**src/rtl/serial_tx_arbiter.sv**
```systemverilog
// ============================================================================
// serial_tx_arbiter: round-robin arbiter sharing one serial TX line among
// N_REQ byte requesters. Optional even parity bit via SERIAL_TX_PARITY_EN.
// Rev 1.0
// ============================================================================
`default_nettype none

module serial_tx_arbiter #(
  parameter int N_REQ     = 4,
  parameter int BAUD_DIV  = 3,
  parameter int STOP_BITS = 2
) (
  input  logic               clk,
  input  logic               rst,
  input  logic [N_REQ-1:0]   req,
  input  logic [8*N_REQ-1:0] data_in,
  output logic [N_REQ-1:0]   grant,
  output logic               tx,
  output logic               busy,
  output logic [2:0]         src
);

  localparam int       BW        = (BAUD_DIV > 1) ? $clog2(BAUD_DIV) : 1;
  localparam [BW-1:0]  BAUD_LAST = BW'(BAUD_DIV - 1);
  localparam [2:0]     STOP_LAST = 3'(STOP_BITS - 1);

  typedef enum logic [2:0] {
    S_IDLE   = 3'd0,
    S_START  = 3'd1,
    S_DATA   = 3'd2,
    S_PARITY = 3'd3,
    S_STOP   = 3'd4
  } state_t;

  state_t        state_q, state_d;
  logic [BW-1:0] baud_q, baud_d;
  logic [2:0]    bit_q, bit_d;
  logic [7:0]    shift_q, shift_d;
  logic [2:0]    ptr_q, ptr_d;
  logic [2:0]    src_q, src_d;
`ifdef SERIAL_TX_PARITY_EN
  logic          parity_q, parity_d;
`endif

  logic       w_found_hi, w_found_lo;
  logic [2:0] w_sel_hi, w_sel_lo, w_sel;
  logic [7:0] w_sel_byte;
  logic       w_bit_end;

  // Winner is the lowest requester above ptr, else the lowest at or below it.
  always_comb begin
    w_found_hi = 1'b0;
    w_found_lo = 1'b0;
    w_sel_hi   = 3'd0;
    w_sel_lo   = 3'd0;
    for (int i = N_REQ - 1; i >= 0; i--) begin
      if (req[i]) begin
        if (i > int'(ptr_q)) begin
          w_found_hi = 1'b1;
          w_sel_hi   = 3'(i);
        end else begin
          w_found_lo = 1'b1;
          w_sel_lo   = 3'(i);
        end
      end
    end
    w_sel = w_found_hi ? w_sel_hi : w_sel_lo;
  end

  always_comb begin
    w_sel_byte = 8'h00;
    for (int i = 0; i < N_REQ; i++) begin
      if (w_sel == 3'(i)) w_sel_byte = data_in[8*i +: 8];
    end
  end

  assign w_bit_end = (baud_q == BAUD_LAST);

  always_comb begin
    state_d  = state_q;
    baud_d   = baud_q;
    bit_d    = bit_q;
    shift_d  = shift_q;
    ptr_d    = ptr_q;
    src_d    = src_q;
`ifdef SERIAL_TX_PARITY_EN
    parity_d = parity_q;
`endif
    grant    = '0;
    case (state_q)
      S_IDLE: begin
        // Grant is suppressed while reset is held so nothing leaks out.
        if ((|req) && !rst) begin
          for (int i = 0; i < N_REQ; i++) grant[i] = (w_sel == 3'(i));
          shift_d  = w_sel_byte;
          src_d    = w_sel;
          ptr_d    = w_sel;
`ifdef SERIAL_TX_PARITY_EN
          parity_d = ^w_sel_byte;
`endif
          baud_d   = '0;
          bit_d    = 3'd0;
          state_d  = S_START;
        end
      end
      S_START: begin
        if (w_bit_end) begin
          baud_d  = '0;
          bit_d   = 3'd0;
          state_d = S_DATA;
        end else begin
          baud_d = baud_q + BW'(1);
        end
      end
      S_DATA: begin
        if (w_bit_end) begin
          baud_d  = '0;
          shift_d = {shift_q[6:0], 1'b0};
          if (bit_q == 3'd7) begin
            bit_d = 3'd0;
`ifdef SERIAL_TX_PARITY_EN
            state_d = S_PARITY;
`else
            state_d = S_STOP;
`endif
          end else begin
            bit_d = bit_q + 3'd1;
          end
        end else begin
          baud_d = baud_q + BW'(1);
        end
      end
`ifdef SERIAL_TX_PARITY_EN
      S_PARITY: begin
        if (w_bit_end) begin
          baud_d  = '0;
          bit_d   = 3'd0;
          state_d = S_STOP;
        end else begin
          baud_d = baud_q + BW'(1);
        end
      end
`endif
      S_STOP: begin
        if (w_bit_end) begin
          baud_d = '0;
          if (bit_q == STOP_LAST) begin
            bit_d   = 3'd0;
            state_d = S_IDLE;
          end else begin
            bit_d = bit_q + 3'd1;
          end
        end else begin
          baud_d = baud_q + BW'(1);
        end
      end
      default: begin
        state_d = S_IDLE;
        baud_d  = '0;
        bit_d   = 3'd0;
      end
    endcase
  end

  always_ff @(posedge clk or posedge rst) begin
    if (rst) begin
      state_q  <= S_IDLE;
      baud_q   <= '0;
      bit_q    <= 3'd0;
      shift_q  <= 8'h00;
      ptr_q    <= 3'(N_REQ - 1);
      src_q    <= 3'd0;
`ifdef SERIAL_TX_PARITY_EN
      parity_q <= 1'b0;
`endif
    end else begin
      state_q  <= state_d;
      baud_q   <= baud_d;
      bit_q    <= bit_d;
      shift_q  <= shift_d;
      ptr_q    <= ptr_d;
      src_q    <= src_d;
`ifdef SERIAL_TX_PARITY_EN
      parity_q <= parity_d;
`endif
    end
  end

  // tx decodes straight from the async-reset state so a reset forces idle-high at once.
  always_comb begin
    tx = 1'b1;
    case (state_q)
      S_START:  tx = 1'b0;
      S_DATA:   tx = shift_q[7];
`ifdef SERIAL_TX_PARITY_EN
      S_PARITY: tx = parity_q;
`endif
      default:  tx = 1'b1;
    endcase
  end

  assign busy = (state_q != S_IDLE);
  assign src  = src_q;

endmodule

`default_nettype wire

```
**config.mk**
```make
export PLATFORM = ihp-sg13g2
export DESIGN_NAME = serial_tx_arbiter
export DESIGN_NICKNAME = d
export VERILOG_FILES = /design/src/rtl/serial_tx_arbiter.sv
export SDC_FILE = /design/constraint.sdc
export NUM_CORES = 1
export LEC_CHECK = 0
export BUFFER_PORTS_ARGS = -buffer_cell sg13g2_buf_2
export CORE_ASPECT_RATIO = 0.75
export CORE_UTILIZATION = 38
export DETAILED_ROUTE_END_ITERATION = 16
export PLACE_DENSITY_LB_ADDON = 0.08
export SYNTH_ARGS = -nofsm -noshare
export SYNTH_HDL_FRONTEND = slang
export SYNTH_SLANG_ARGS = --single-unit
```
**constraint.sdc**
```tcl
create_clock -name clk -period 1.3 [get_ports clk]
set_input_delay 0.26 -clock clk [delete_from_list [all_inputs] [get_ports clk]]
set_output_delay 0.26 -clock clk [all_outputs]
set_load 0.01 [all_outputs]
```
After elaboration in Yosys (flattened, before gate mapping)
Index checks and enable logic that the tools add are counted.
Word-level totals
  word-level logic and storage cells: 85
  flip-flop bits (word level): 22
  bits of input ports: 38
  output and inout bits: 9
Operators by class
  eq/ne operators: 15
  reductions and logical operators: 12
  mux-type cells: 47
  magnitude comparators: 3
  add/sub/neg operators: 2
Operator list (count)
  3-bit two-way mux: 22
  8-bit two-way mux: 6
  3-bit one-hot mux with 4 select lines: 2
  8-bit one-hot mux with 2 select lines: 1
  2-bit two-way mux: 6
  2-bit inequality test (second input constant): 6
  3-bit by 1-bit equality test with 1-bit output (second input constant): 3
  3-bit by 2-bit equality test with 1-bit output (second input constant): 3
  4-bit two-way mux: 2
  3-bit equality test (second input constant): 2
  2-bit by 3-bit > comparator with 1-bit output (first input constant): 2
  3-bit zero test: 2
  1-bit two-way mux: 6
  6-bit AND reduction: 1
  2-bit one-hot mux with 2 select lines: 1
  4-bit AND reduction: 1
  4-bit OR reduction: 1
  3-bit by 1-bit adder with 3-bit output (second input constant): 1
  1-bit by 3-bit > comparator with 1-bit output (first input constant): 1
  3-bit AND reduction: 1
  3-bit nonzero test: 1
  3-bit OR reduction: 1
  2-bit by 1-bit adder with 2-bit output (second input constant): 1
  2-bit equality test (second input constant): 1
  5 further kinds: 5

Longest topological paths before layout
Gate-level depths: netlist of the first run.
  depth in word-level cells: 16
  gate-level depth with buffers: 8
  gate-level depth less buffers: 5

Worst setup path after synthesis of the first run
Ideal clock, no wire load.
  path kind: input to output
  start: in req[1]
  end: out grant[3]
  buffers on the path: 2
  stages on the path: 6
  data arrival time: 0.892 ns
  path slack: 0.148 ns
  cell sequence: buf_2 > o21ai_1 > buf_1 > nand2_1 > o21ai_1 > and4_1
Between the ends
  cells in the longest elaborated chain, start to end: 6
Ends and longest elaborated chain
  from (decl): line 15  | input logic [N_REQ-1:0] req,
  3-bit two-way mux (2 in series): line 57  | if (req[i]) begin
  3-bit two-way mux: line 67  | w_sel = w_found_hi ? w_sel_hi : w_sel_lo;
  3-bit by 2-bit equality test with 1-bit output: line 94  | for (int i = 0; i < N_REQ; i++) grant[i] = (w_sel == 3'(i));
  4-bit two-way mux *: line 93  | if ((|req) && !rst) begin
  4-bit two-way mux *: line 90  | case (state_q)
  to (decl): line 17  | output logic [N_REQ-1:0] grant,
Every way passes the cells marked *; elsewhere a longest branch is shown, timed or not.

Worst setup path after layout of the first run
  start: reg ptr_q[0]
  end: out grant[1]
Between the ends
  cells in the longest elaborated chain, start to end: 12
Ends and longest elaborated chain
  from (decl): line 39  | logic [2:0] ptr_q, ptr_d;
  from (signal assigned): line 171  | ptr_q <= 3'(N_REQ - 1);
  from (signal assigned): line 181  | ptr_q <= ptr_d;
  2-bit by 3-bit > comparator with 1-bit output: line 58  | if (i > int'(ptr_q)) begin
  2-bit two-way mux: line 58
  2-bit two-way mux: line 57
  3-bit two-way mux: line 58
  3-bit two-way mux: line 57
  3-bit two-way mux: line 58
  3-bit two-way mux (2 in series): line 57
  3-bit two-way mux *: line 67
  3-bit by 1-bit equality test with 1-bit output *: line 94
  4-bit two-way mux *: line 93
  4-bit two-way mux *: line 90
Marked as above.

==> results of run 1 <==
==> cells by family after synthesis <==
family / after synthesis / synth area share
AOI/OAI and AO/OA: 91 / 0.254
xor gates and xnor gates: 1 / 0.00422
buffers and inverters: 33 / 0.111
DFF: 20 / 0.285
muxes: 1 / 0.00527
other: 1 / 0.00211
and+or+nand+nor: 124 / 0.339
==> final cells by class <==
cell class | count | share of cell area
inverters | 11 | 0.0154
clock buffers | 5 | 0.0171
tie cells | 1 | 0.00171
multi-input cells | 217 | 0.508
flip-flops and latches | 20 | 0.233
repair buffers | 102 | 0.225
==> metal layers <==
metal | up-vias | wire length (um) | track usage
Metal5 | - | 0 | 0
Metal4 | 0 | 121 | 0
Metal3 | 30 | 4050 | 0.120
Metal2 | 930 | 3950 | 0.150
Metal1 | 1133 | - | -
==> path summary, 6_finish.rpt <==
path / start / end
min reg2reg: shift_q[1]$_DFFE_PP0P_ / shift_q[1]$_DFFE_PP0P_
min: shift_q[1]$_DFFE_PP0P_ / shift_q[1]$_DFFE_PP0P_
max in group asynchronous: rst / shift_q[4]$_DFFE_PP0P_
max reg2reg: state_q[2]$_DFFE_PP0P_ / src[1]$_DFFE_PP0P_
min in group asynchronous: rst / bit_q[0]$_DFFE_PP0P_
max: ptr_q[0]$_DFFE_PP1P_ / grant[1]
==> state kept, by name, summed over array words and instances, names as in the netlist <==
signal	count
baud_q	2
bit_q	3
ptr_q	2
shift_q	8
src	2
state_q	3
==> where the power goes <==
group	switching [uW]	internal, uW
registers	111	1190
logic	901	731
clock network	136	141
==> cell usage in the layout (no fill, tap or decap), types with 2 or more instances in the layout <==
cell type | synthesis | layout
nand3_1 | 10 | 10
a22oi_1 | 2 | 2
or3_1 | 2 | 2
nor4_1 | 9 | 3
dfrbpq_1 | 20 | 16
nand3b_1 | 7 | 7
nor3_1 | 6 | 5
nor2_2 | 2 | 3
a221oi_1 | 2 | 2
nor2b_1 | 12 | 12
and3_1 | 7 | 7
nand2b_1 | 4 | 4
inv_1 | 10 | 8
buf_8 | 6 | 6
buf_2 | 5 | 54
o21ai_1 | 62 | 62
nor4_2 | 2 | 8
buf_4 | 2 | 7
nor2_1 | 16 | 15
a21oi_2 | 2 | 2
nand4_1 | 2 | 2
and2_1 | 13 | 13
dfrbpq_2 | 0 | 4
inv_2 | 1 | 3
buf_1 | 8 | 40
a21o_1 | 7 | 7
a21oi_1 | 16 | 16
nand2_1 | 27 | 27
==> what timing repair did <==
action,4_1_cts,5_1_grt
setup buffers,3,7
setup endpoints to repair,3,12
pin swaps,3,7
cloned,0,0
resized for setup,1,20
==> worst min-delay path, cell delays in order, from the launching register on <==
cell and delay [ps]:
dfrbpq_1 180, nand2_1 40, o21ai_1 40
==> stage by stage <==
step                total power, uW  area (sq um)  utilization  instances
floorplan                      2380          3440            -        271
global placement               2750          3950        0.455        341
detailed placement             2750          3950        0.455        341
CTS                            3050          4050        0.466        349
global route                   3470          4230        0.487        356
finish                         3210          4230        0.487        356
==> out/summary.log, run 1 <==
qor: die.num_tap_cells 0
qor: die.die_span_x 145 um
qor: final_layout.layout-drive-gt1-share 0.256
qor: setup_path.slowest_stage dfrbpq_2
qor: die.die_area 0.0170 sq mm
qor: setup_path.required 1040 ps
qor: global_route.grt_antenna_before_repair 0
qor: placed_design.gpl.final_weighted_congestion 0.540
qor: setup_path.kind_of_cell_with_the_highest_combined_delay_on_the_critical_path simple AND/OR/NAND/NOR gates
qor: clock_tree.clk_root_buf buf_4
qor: pwr.power_per_cell_area 758 mW/mm^2
qor: die.floorplan.initialDensity 0.396
qor: die.num_rows 21
qor: sta.slew_headroom 0.914
qor: final_layout.ff_latch_area 987 sq um
qor: setup_path.crit_arrival 1020 ps
qor: final_layout.multiInputGateArea 0.00215 sq mm
qor: sta.finalWorstSetupSlack 15.1 ps
qor: clock_tree.post_cts_hold_buffer_count 0
qor: route.drt_iter0_markers 126
qor: sta.fanout_violations 0
qor: synth.yosysMostFrequentCell o21ai_1
qor: sta.min_hold_slack 288 ps
qor: sta.finalWorstPathRequiredPeriod 1280 ps
qor: setup_path.cp_num_buf_inv 1
qor: sta.worst_slew_pin_slew 215 ps
qor: final_layout.fillers 560
qor: final_layout.finalNetCount 396
qor: setup_path.cp-start-kind flop
qor: sta.rsz0062_at_grt yes
qor: synth.synth_top_cell_by_area dfrbpq_1
qor: route.vias_per_cell 5.88
qor: min_path.worstHoldPathType flop to flop
qor: sta.final_period_util 0.988
qor: die.die_h 117 um
qor: placed_design.post-dp-hpwl 6.68 mm
qor: clock_tree.worst_skew_pair_latency 190 ps
qor: sta.fmax 0.778 GHz
qor: route.wirelength 8.11 mm
qor: setup_path.critPathMaxStageDelay 220 ps
qor: synth.ys_seq_area_frac 0.285
qor: route.postRouteAntennaNets 0
qor: synth.synth.area.top_cells dfrbpq_1 28%, o21ai_1 16%, nand2_1 5.7%
qor: synth.post_synth_inst_count 271
qor: sta.setup_viol 0
qor: placed_design.dpl_worst_slack 12.6 ps
qor: setup_path.path_depth 5
qor: setup_path.rrSetupSlack 130 ps
qor: min_path.whs_path_depth 2
qor: global_route.number_of_global_route_vias_before_repair 2,213
qor: final_layout.antenna_cells_inserted 0
qor: route.wl_per_cell 22.8 um
qor: clock_tree.cts_num_sinks 20
qor: route.firstDrtPassIters 4
qor: pwr.ir_drop 8110 uV
qor: pwr.cellLeakagePower 0.296 uW
qor: sta.setup_tns 0 ps
qor: die.coreArea 0.00869 sq mm
qor: clock_tree.tritoncts done
qor: setup_path.setup.worst_path.class flop to primary output
qor: synth.syn-num-nets 309
qor: global_route.global_route.usage.total 0.0667
qor: synth.yosysUniqueCellTypes 36
qor: sta.finalClockSkew 4.74 ps
qor: route.via_count 2,093
qor: synth.synth_warnings 1
qor: final_layout.syn_to_final_growth 23.0%
qor: global_route.grt_max_degree 9
qor: setup_path.worst-r2r-cell-count 7
qor: sta.hold_violations 0
qor: outcome.outcome completed
qor: setup_path.crit_path_cell_trace or2_2 > a21o_1 > a21oi_1 > nor2b_1 > buf_2
qor: sta.finalMaxSlewViolations 0
qor: clock_tree.tritoncts.num_buffers 5
qor: global_route.global_route_wire_length_before_repair 13.2 mm
qor: synth.synthesis.area 0.00344 sq mm
qor: clock_tree.ctsHtreeMaxLevel 2
qor: die.floorplan.io_pins 47
qor: placed_design.buffer_ports.inserted 45
qor: global_route.grt-ovfl-total 0
qor: setup_path.worst_setup_path_end_kind primary output
qor: route.detail_route.drc_violations 0
qor: clock_tree.longest_clk_path_bufs 2
qor: synth.synth-seq-cells 20
qor: synth.synth_ff_type dfrbpq_1
qor: setup_path.critPathMaxFanout 6
qor: synth.most_numerous_cell_types_in_the_synthesized_netlist 62 x o21ai_1, 27 x nand2_1, 20 x dfrbpq_1
qor: flow_run.cap_violations 0
qor: synth.mean_cell_area_of_the_mapped_netlist 12.7 sq um
qor: clock_tree.clk_transition_reported_paths 40 ps
qor: synth.synthDominantCellAreaShare 0.285
Note: power is estimated with default switching activity, not from simulation.
==> run 2, diff against run 1 <==
CORE_UTILIZATION = 25   (was 38)
==> out/summary.log, run 2 (synthesis gave the netlist of run 1 again) <==
qor: placed_design.detailed_place.area 0.00396 sq mm [was 0.00395 sq mm]
qor: final_layout.fillers 927 [was 560]
qor: global_route.grt_antenna_before_repair 0 [unchanged]
qor: global_route.grt-ovfl-total 0 [unchanged]
qor: pwr.ir_drop 5500 uV [was 8110 uV]
qor: setup_path.kind_of_cell_with_the_highest_combined_delay_on_the_critical_path compound AO/OA/AOI/OAI gates [was simple AND/OR/NAND/NOR gates]
qor: setup_path.path_depth 5 [unchanged]
qor: setup_path.cp-start-kind flop [unchanged]
qor: final_layout.largest_register_ff_count 8 [unchanged]
qor: pwr.comb_power_share 0.513 [was 0.508]
qor: route.detail_route.drc_violations 0 [unchanged]
qor: sta.fmax 0.792 GHz [was 0.778 GHz]
qor: sta.worst_slew_pin_slew 385 ps [was 215 ps]
qor: clock_tree.clk_transition_reported_paths 40 ps [about the same]
qor: route.via_count 2,067 [was 2,093]
qor: die.num_tap_cells 0 [unchanged]
qor: global_route.number_of_global_route_vias_before_repair 2,335 [was 2,213]
qor: final_layout.antenna_cells_inserted 0 [unchanged]
qor: setup_path.crit_path_cell_trace buf_4 > a21oi_2 > o21ai_1 > and4_1 > buf_2 [was or2_2 > a21o_1 > a21oi_1 > nor2b_1 > buf_2]
qor: setup_path.required 1040 ps [about the same]
qor: final_layout.layout-drive-gt1-share 0.245 [was 0.256]
qor: clock_tree.tritoncts done [unchanged]
qor: route.firstDrtPassIters 4 [unchanged]
qor: pwr.power_per_cell_area 769 mW/mm^2 [was 758 mW/mm^2]
qor: setup_path.critPathMaxStageDelay 210 ps [was 220 ps]
qor: sta.rsz0062_at_grt yes [unchanged]
qor: pwr.clkPwrFrac 0.088 [was 0.086]
qor: sta.setup_viol 0 [unchanged]
qor: final_layout.biggestRegsByFlops shift_q x8, bit_q x3, state_q x3 [unchanged]
qor: die.coreArea 0.0133 sq mm [was 0.00869 sq mm]
qor: die.die_span_x 171 um [was 145 um]
qor: setup_path.slowest_stage dfrbpq_2 [unchanged]
qor: die.floorplan.initialDensity 0.260 [was 0.396]
qor: sta.finalMaxSlewViolations 0 [unchanged]
qor: die.floorplan.io_pins 47 [unchanged]
qor: route.metal2Wirelength 4.45 mm [was 3.95 mm]
qor: global_route.grtUsagemetal2 0.123 [was 0.150]
qor: pwr.totalPowerFinal 3240 uW [was 3210 uW]
qor: clock_tree.cts_num_sinks 20 [unchanged]
qor: pwr.p_int 2060 uW [about the same]
qor: clock_tree.clk_root_buf buf_4 [unchanged]
qor: die.die_area 0.0233 sq mm [was 0.0170 sq mm]
qor: sta.slew_headroom 0.846 [was 0.914]
qor: sta.final_period_util 0.971 [was 0.988]
qor: final_layout.layout.cells.most_common o21ai_1 [unchanged]
qor: placed_design.post-dp-hpwl 7.37 mm [was 6.68 mm]
qor: clock_tree.longest_clk_path_bufs 2 [unchanged]
qor: clock_tree.ctsHtreeMaxLevel 2 [unchanged]
qor: pwr.seq_power_share 0.399 [was 0.405]
qor: setup_path.worst-r2r-cell-count 8 [was 7]
qor: route.postRouteAntennaNets 0 [unchanged]
qor: sta.finalClockSkew 2.25 ps [was 4.74 ps]
qor: setup_path.crit_arrival 1000 ps [was 1020 ps]
qor: setup_path.cp_num_buf_inv 2 [was 1]
qor: final_layout.largest-register shift_q [unchanged]
qor: global_route.global_route.usage.total 0.0554 [was 0.0667]
qor: flow_run.cap_violations 0 [unchanged]
qor: global_route.globalRoutemetal4Util 0 [unchanged]
qor: min_path.worstHoldPathType flop to flop [unchanged]
qor: global_route.busiest_layer Metal2 [unchanged]
qor: sta.fanout_violations 0 [unchanged]
qor: setup_path.critPathMaxFanout 6 [unchanged]
qor: final_layout.finalNetCount 399 [was 396]
qor: final_layout.post-route-cell-area 0.00421 sq mm [was 0.00423 sq mm]
qor: placed_design.buffer_ports.inserted 45 [unchanged]
qor: route.wl_per_cell 25.0 um [was 22.8 um]
qor: global_route.grt_max_degree 9 [unchanged]
qor: final_layout.syn_to_final_growth 22.3% [was 23.0%]
qor: clock_tree.tritoncts.num_buffers 5 [unchanged]
qor: final_layout.most-common-layout-cells 62 x o21ai_1, 54 x buf_2, 43 x buf_1 [was 62 x o21ai_1, 54 x buf_2, 40 x buf_1]
qor: sta.min_hold_slack 287 ps [was 288 ps]
qor: route.metal3RoutedLength 4.49 mm [was 4.05 mm]
qor: final_layout.finish.utilization 0.318 [was 0.487]
qor: route.vias_per_cell 5.76 [was 5.88]
qor: setup_path.worst_setup_path_end_kind primary output [unchanged]
qor: pwr.cellLeakagePower 0.579 uW [was 0.296 uW]
qor: global_route.global_route_wire_length_before_repair 14.6 mm [was 13.2 mm]
qor: pwr.netSwitchingFraction 0.364 [was 0.357]
qor: pwr.switchingPower 1180 uW [was 1150 uW]
qor: placed_design.gpl.final_weighted_congestion 0.520 [was 0.540]
qor: sta.finalWorstPathRequiredPeriod 1260 ps [was 1280 ps]
qor: sta.hold_violations 0 [unchanged]
qor: min_path.whs_path_depth 2 [unchanged]
qor: setup_path.setup.worst_path.class flop to primary output [unchanged]
qor: route.wirelength 8.98 mm [was 8.11 mm]
qor: clock_tree.worst_skew_pair_latency 190 ps [about the same]
qor: outcome.outcome completed [unchanged]
qor: die.num_rows 26 [was 21]
qor: global_route.global_route.usage.metal3 0.100 [was 0.120]
qor: die.die_h 137 um [was 117 um]
qor: route.drt_iter0_markers 109 [was 126]
qor: route.dr_wl_metal4 37 um [was 121 um]
[run 2: cell count changes in the layout (fill, tap and decap cells not counted), moves of 2 or more]
| cell | change |
|---|---|
| nor4_2 | -4 |
| buf_1 | +3 |
| nor4_1 | +4 |
| dfrbpq_2 | -2 |
| dfrbpq_1 | +2 |
[run 2: final cells by class]
type	count	area (sq um)	share of cell area
Tie cell	1	7.26	0.00172
Inverter	11	65.3	0.0155
Clock buffer	5	72.6	0.0172
Sequential cell	20	983	0.234
Multi-Input combinational cell	217	2120	0.503
Timing Repair Buffer	105	963	0.229
[run 2: routing by layer]
layer / vias up / share of wire
Metal2: 919 / 0.50
Metal4: 0 / 0.0041
Metal3: 9 / 0.50
Metal5: - / 0
Metal1: 1139 / -
[run 2: final timing paths]
check	from	end	slack, ps
setup / recovery	ptr_q[1]$_DFFE_PP1P_	grant[3]	40
hold / removal	shift_q[1]$_DFFE_PP0P_	shift_q[1]$_DFFE_PP0P_	290
setup reg to reg	ptr_q[0]$_DFFE_PP1P_	shift_q[2]$_DFFE_PP0P_	130
hold reg to reg	shift_q[1]$_DFFE_PP0P_	shift_q[1]$_DFFE_PP0P_	290
max in group asynchronous	rst	shift_q[0]$_DFFE_PP0P_	630
min in group asynchronous	rst	shift_q[1]$_DFFE_PP0P_	470
[run 2: through the flow]
stage | worst slack (ps) | cells | TNS, ps
3_5_place_dp | -82.4 | 343 | -303
2_1_floorplan | 148 | 271 | 0
6_report | 38.0 | 359 | 0
4_1_cts | -8.81 | 352 | -16.8
3_3_place_gp | -54.3 | 343 | -192
5_1_grt | -70.5 | 359 | -112
[run 2: power by group through the flow]
stage	clock network, uW	registers (uW)	logic, uW
CTS	298	1290	1560
global placement	0	1300	1540
detailed placement	0	1290	1520
floorplan	0	1270	1110
finish	284	1290	1660
global route	322	1320	1880
[run 2: timing repair]
item / 4_1_cts / 5_1_grt
resized for setup: 6 / 14
hold buffers: 0 / 0
endpoints found under the setup margin: 5 / 11
pin swaps: 5 / 8
setup buffers: 4 / 8
[run 2: worst reg2reg max path: cells and delay by family, from the launching register on]
family / cells / stage delay (ps)
buffers and inverters: 3 / 290
AOI/OAI and AO/OA: 2 / 160
and+or+nand+nor: 3 / 370
DFF: 1 / 220
==> run 3, diff against run 2 <==
CORE_ASPECT_RATIO = 0.9   (was 0.75)
==> out/summary.log, run 3 (synthesis gave the netlist of run 1 again) <==
qor: setup_path.critPathMaxStageDelay 230 ps [was 210 ps]
qor: die.die_h 146 um [was 137 um]
qor: min_path.destination_of_the_worst_hold_path shift_q[5]$_DFFE_PP0P_ [was shift_q[1]$_DFFE_PP0P_]
qor: route.wirelength 9.09 mm [was 8.98 mm]
qor: sta.final_period_util 0.988 [was 0.971]
qor: outcome.outcome completed [unchanged]
qor: sta.rsz0062_at_grt yes [unchanged]
qor: global_route.grt_antenna_before_repair 0 [unchanged]
qor: pwr.netSwitchingFraction 0.359 [was 0.364]
qor: sta.fmax 0.779 GHz [was 0.792 GHz]
qor: setup_path.required 1040 ps [about the same]
qor: sta.setup_viol 0 [unchanged]
qor: setup_path.timing.critical_path.from ptr_q[1]$_DFFE_PP1P_ [unchanged]
qor: pwr.ir_drop 10,800 uV [was 5500 uV]
qor: clock_tree.tritoncts.num_buffers 5 [unchanged]
qor: final_layout.ff_latch_area 987 sq um [was 983 sq um]
qor: placed_design.buffer_ports.inserted 45 [unchanged]
qor: setup_path.r2r-start ptr_q[1]$_DFFE_PP1P_ [was ptr_q[0]$_DFFE_PP1P_]
qor: final_layout.post-route-cell-area 0.00429 sq mm [was 0.00421 sq mm]
qor: global_route.global_route.usage.total 0.0528 [was 0.0554]
qor: pwr.seq_power_share 0.401 [was 0.399]
qor: setup_path.worst_setup_path_end_kind primary output [unchanged]
qor: pwr.power_per_cell_area 760 mW/mm^2 [was 769 mW/mm^2]
qor: setup_path.cp-start-kind flop [unchanged]
qor: pwr.p_int 2090 uW [was 2060 uW]
qor: final_layout.layout.cells.most_common o21ai_1 [unchanged]
qor: route.vias_per_cell 5.83 [was 5.76]
qor: setup_path.crit_top_cell o21ai_1
qor: global_route.grt-ovfl-total 0 [unchanged]
qor: pwr.cellLeakagePower 0.591 uW [was 0.579 uW]
qor: final_layout.layout-drive-gt1-share 0.268 [was 0.245]
qor: global_route.number_of_global_route_vias_before_repair 2,237 [was 2,335]
qor: clock_tree.clk_transition_reported_paths 50 ps [was 40 ps]
qor: placed_design.post-dp-hpwl 7.39 mm [was 7.37 mm]
qor: route.postRouteAntennaNets 0 [unchanged]
qor: min_path.worstHoldPathType flop to flop [unchanged]
qor: route.dr_wl_metal4 53 um [was 37 um]
qor: final_layout.multiInputGateArea 0.00212 sq mm [about the same]
qor: global_route.global_route_wire_length_before_repair 13.9 mm [was 14.6 mm]
qor: sta.hold_violations 0 [unchanged]
qor: placed_design.detailed_place.area 0.00403 sq mm [was 0.00396 sq mm]
qor: clock_tree.cts_num_sinks 20 [unchanged]
qor: sta.fanout_violations 0 [unchanged]
qor: sta.finalWorstPathRequiredPeriod 1280 ps [was 1260 ps]
qor: die.die_area 0.0232 sq mm [was 0.0233 sq mm]
qor: die.floorplan.initialDensity 0.255 [was 0.260]
qor: setup_path.critical_path.reg2reg.endpoint shift_q[2]$_DFFE_PP0P_ [unchanged]
qor: global_route.grt_max_degree 9 [unchanged]
qor: placed_design.dpl_worst_slack -9.13 ps [was -82.4 ps]
qor: setup_path.crit_arrival 1020 ps [was 1000 ps]
qor: global_route.grtUsagemetal2 0.129 [was 0.123]
qor: die.num_rows 29 [was 26]
qor: final_layout.finalNetCount 405 [was 399]
qor: route.metal3RoutedLength 4.11 mm [was 4.49 mm]
qor: route.detail_route.drc_violations 0 [unchanged]
qor: pwr.switchingPower 1170 uW [was 1180 uW]
qor: final_layout.largest-register shift_q [unchanged]
qor: die.coreArea 0.0135 sq mm [was 0.0133 sq mm]
qor: global_route.busiest_layer Metal2 [unchanged]
qor: clock_tree.ctsHtreeMaxLevel 2 [unchanged]
qor: setup_path.crit_path_cell_trace buf_8 > o21ai_1 > nand2_1 > o21ai_1 > and4_1 > buf_2 [was buf_4 > a21oi_2 > o21ai_1 > and4_1 > buf_2]
qor: pwr.comb_power_share 0.508 [was 0.513]
qor: sta.finalWorstSetupSlack 15.5 ps [was 38.0 ps]
qor: clock_tree.post_cts_hold_buffer_count 0 [unchanged]
qor: die.num_tap_cells 0 [unchanged]
qor: clock_tree.longest_clk_path_bufs 2 [unchanged]
qor: global_route.globalRoutemetal4Util 0 [unchanged]
qor: clock_tree.clk_root_buf buf_4 [unchanged]
qor: sta.worst_slew_pin_slew 227 ps [was 385 ps]
qor: route.drt_iter0_markers 82 [was 109]
qor: sta.finalMaxSlewViolations 0 [unchanged]
qor: die.floorplan.io_pins 47 [unchanged]
qor: setup_path.setup.worst_path.class flop to primary output [unchanged]
qor: setup_path.slowest_stage dfrbpq_2 [unchanged]
qor: route.via_count 2,128 [was 2,067]
qor: setup_path.kind_of_cell_with_the_highest_combined_delay_on_the_critical_path simple AND/OR/NAND/NOR gates [was compound AO/OA/AOI/OAI gates]
qor: setup_path.worst-r2r-cell-count 8 [unchanged]
qor: route.metal2Wirelength 4.92 mm [was 4.45 mm]
qor: final_layout.most-common-layout-cells 62 x o21ai_1, 61 x buf_2, 40 x buf_1 [was 62 x o21ai_1, 54 x buf_2, 43 x buf_1]
qor: setup_path.cp_num_buf_inv 2 [unchanged]
qor: final_layout.largest_register_ff_count 8 [unchanged]
qor: min_path.whs_path_depth 2 [unchanged]
qor: final_layout.syn_to_final_growth 24.7% [was 22.3%]
qor: sta.finalClockSkew 5.11 ps [was 2.25 ps]
qor: min_path.holdCritStartpoint shift_q[5]$_DFFE_PP0P_ [was shift_q[1]$_DFFE_PP0P_]
qor: die.die_span_x 159 um [was 171 um]
qor: flow_run.cap_violations 0 [unchanged]
qor: final_layout.biggestRegsByFlops shift_q x8, bit_q x3, state_q x3 [unchanged]
qor: route.wl_per_cell 24.9 um [was 25.0 um]
qor: pwr.totalPowerFinal 3260 uW [was 3240 uW]
qor: clock_tree.worst_skew_pair_latency 190 ps [about the same]
qor: global_route.global_route.usage.metal3 0.0874 [was 0.100]
qor: sta.slew_headroom 0.909 [was 0.846]
qor: setup_path.critPathMaxFanout 8 [was 6]
qor: setup_path.rrSetupSlack 90 ps [was 130 ps]
qor: final_layout.fillers 962 [was 927]
qor: pwr.clkPwrFrac 0.090 [was 0.088]
qor: route.firstDrtPassIters 4 [unchanged]
qor: final_layout.antenna_cells_inserted 0 [unchanged]
qor: clock_tree.tritoncts done [unchanged]
qor: placed_design.gpl.final_weighted_congestion 0.480 [was 0.520]
==> run 3: cell types whose count changed in the layout (fill, tap and decap cells not counted), sizes merged <==
cell	delta
buf	+6
==> run 3: area by class of cell <==
class / count / area share
Tie cell: 1 / 0.00169
Multi-Input combinational cell: 217 / 0.493
Timing Repair Buffer: 111 / 0.243
Inverter: 11 / 0.0152
Sequential cell: 20 / 0.230
Clock buffer: 5 / 0.0169
==> run 3: worst register-to-register path, delay by kind of cell, from the launching register on <==
family | cells | stage delay (ps)
DFF | 1 | 240
and+or+nand+nor | 3 | 240
buffers and inverters | 3 | 360
AOI/OAI and AO/OA | 2 | 260
==> run 3: how the worst max path moves through the flow <==
stage | depth (start not counted) | slack, ps | to
2_1_floorplan | 6 | 150 | grant[3]
3_3_place_gp | 7 | -7 | shift_q[7]$_DFFE_PP0P_
3_5_place_dp | 8 | -9 | shift_q[7]$_DFFE_PP0P_
4_1_cts | 5 | 1 | grant[3]
5_1_grt | 6 | -80 | grant[3]
6_report | 6 | 20 | grant[3]
==> run 3: power groups by stage <==
stage          clock (uW)  sequential, uW  combinational [uW]
6_report              295            1310                1660
5_1_grt               325            1340                1860
4_1_cts               302            1310                1580
3_5_place_dp            0            1320                1520
3_3_place_gp            0            1320                1530
2_1_floorplan           0            1270                1110
==> run 3: what timing repair did <==
action / in CTS / in global routing
gates resized for setup: 7 / 9
endpoints found under the setup margin: 5 / 5
pin swaps: 7 / 6
setup buffers: 7 / 6
==> run 3: metal layers <==
metal	share of wire	up-vias
Metal1	-	1149
Metal2	0.54	964
Metal3	0.45	15
Metal4	0.0058	0
Metal5	0	-
==> run 3: stage by stage <==
stage | utilization | setup TNS, ps | hold slack [ps] | instances
after global routing | 0.317 | -149 | 303 | 365
after floorplan | - | 0 | 263 | 271
final | 0.317 | 0 | 288 | 365
after detailed placement | 0.298 | -16.5 | 279 | 347
after global placement | 0.298 | -7.05 | 277 | 347
after CTS | 0.309 | 0 | 291 | 359
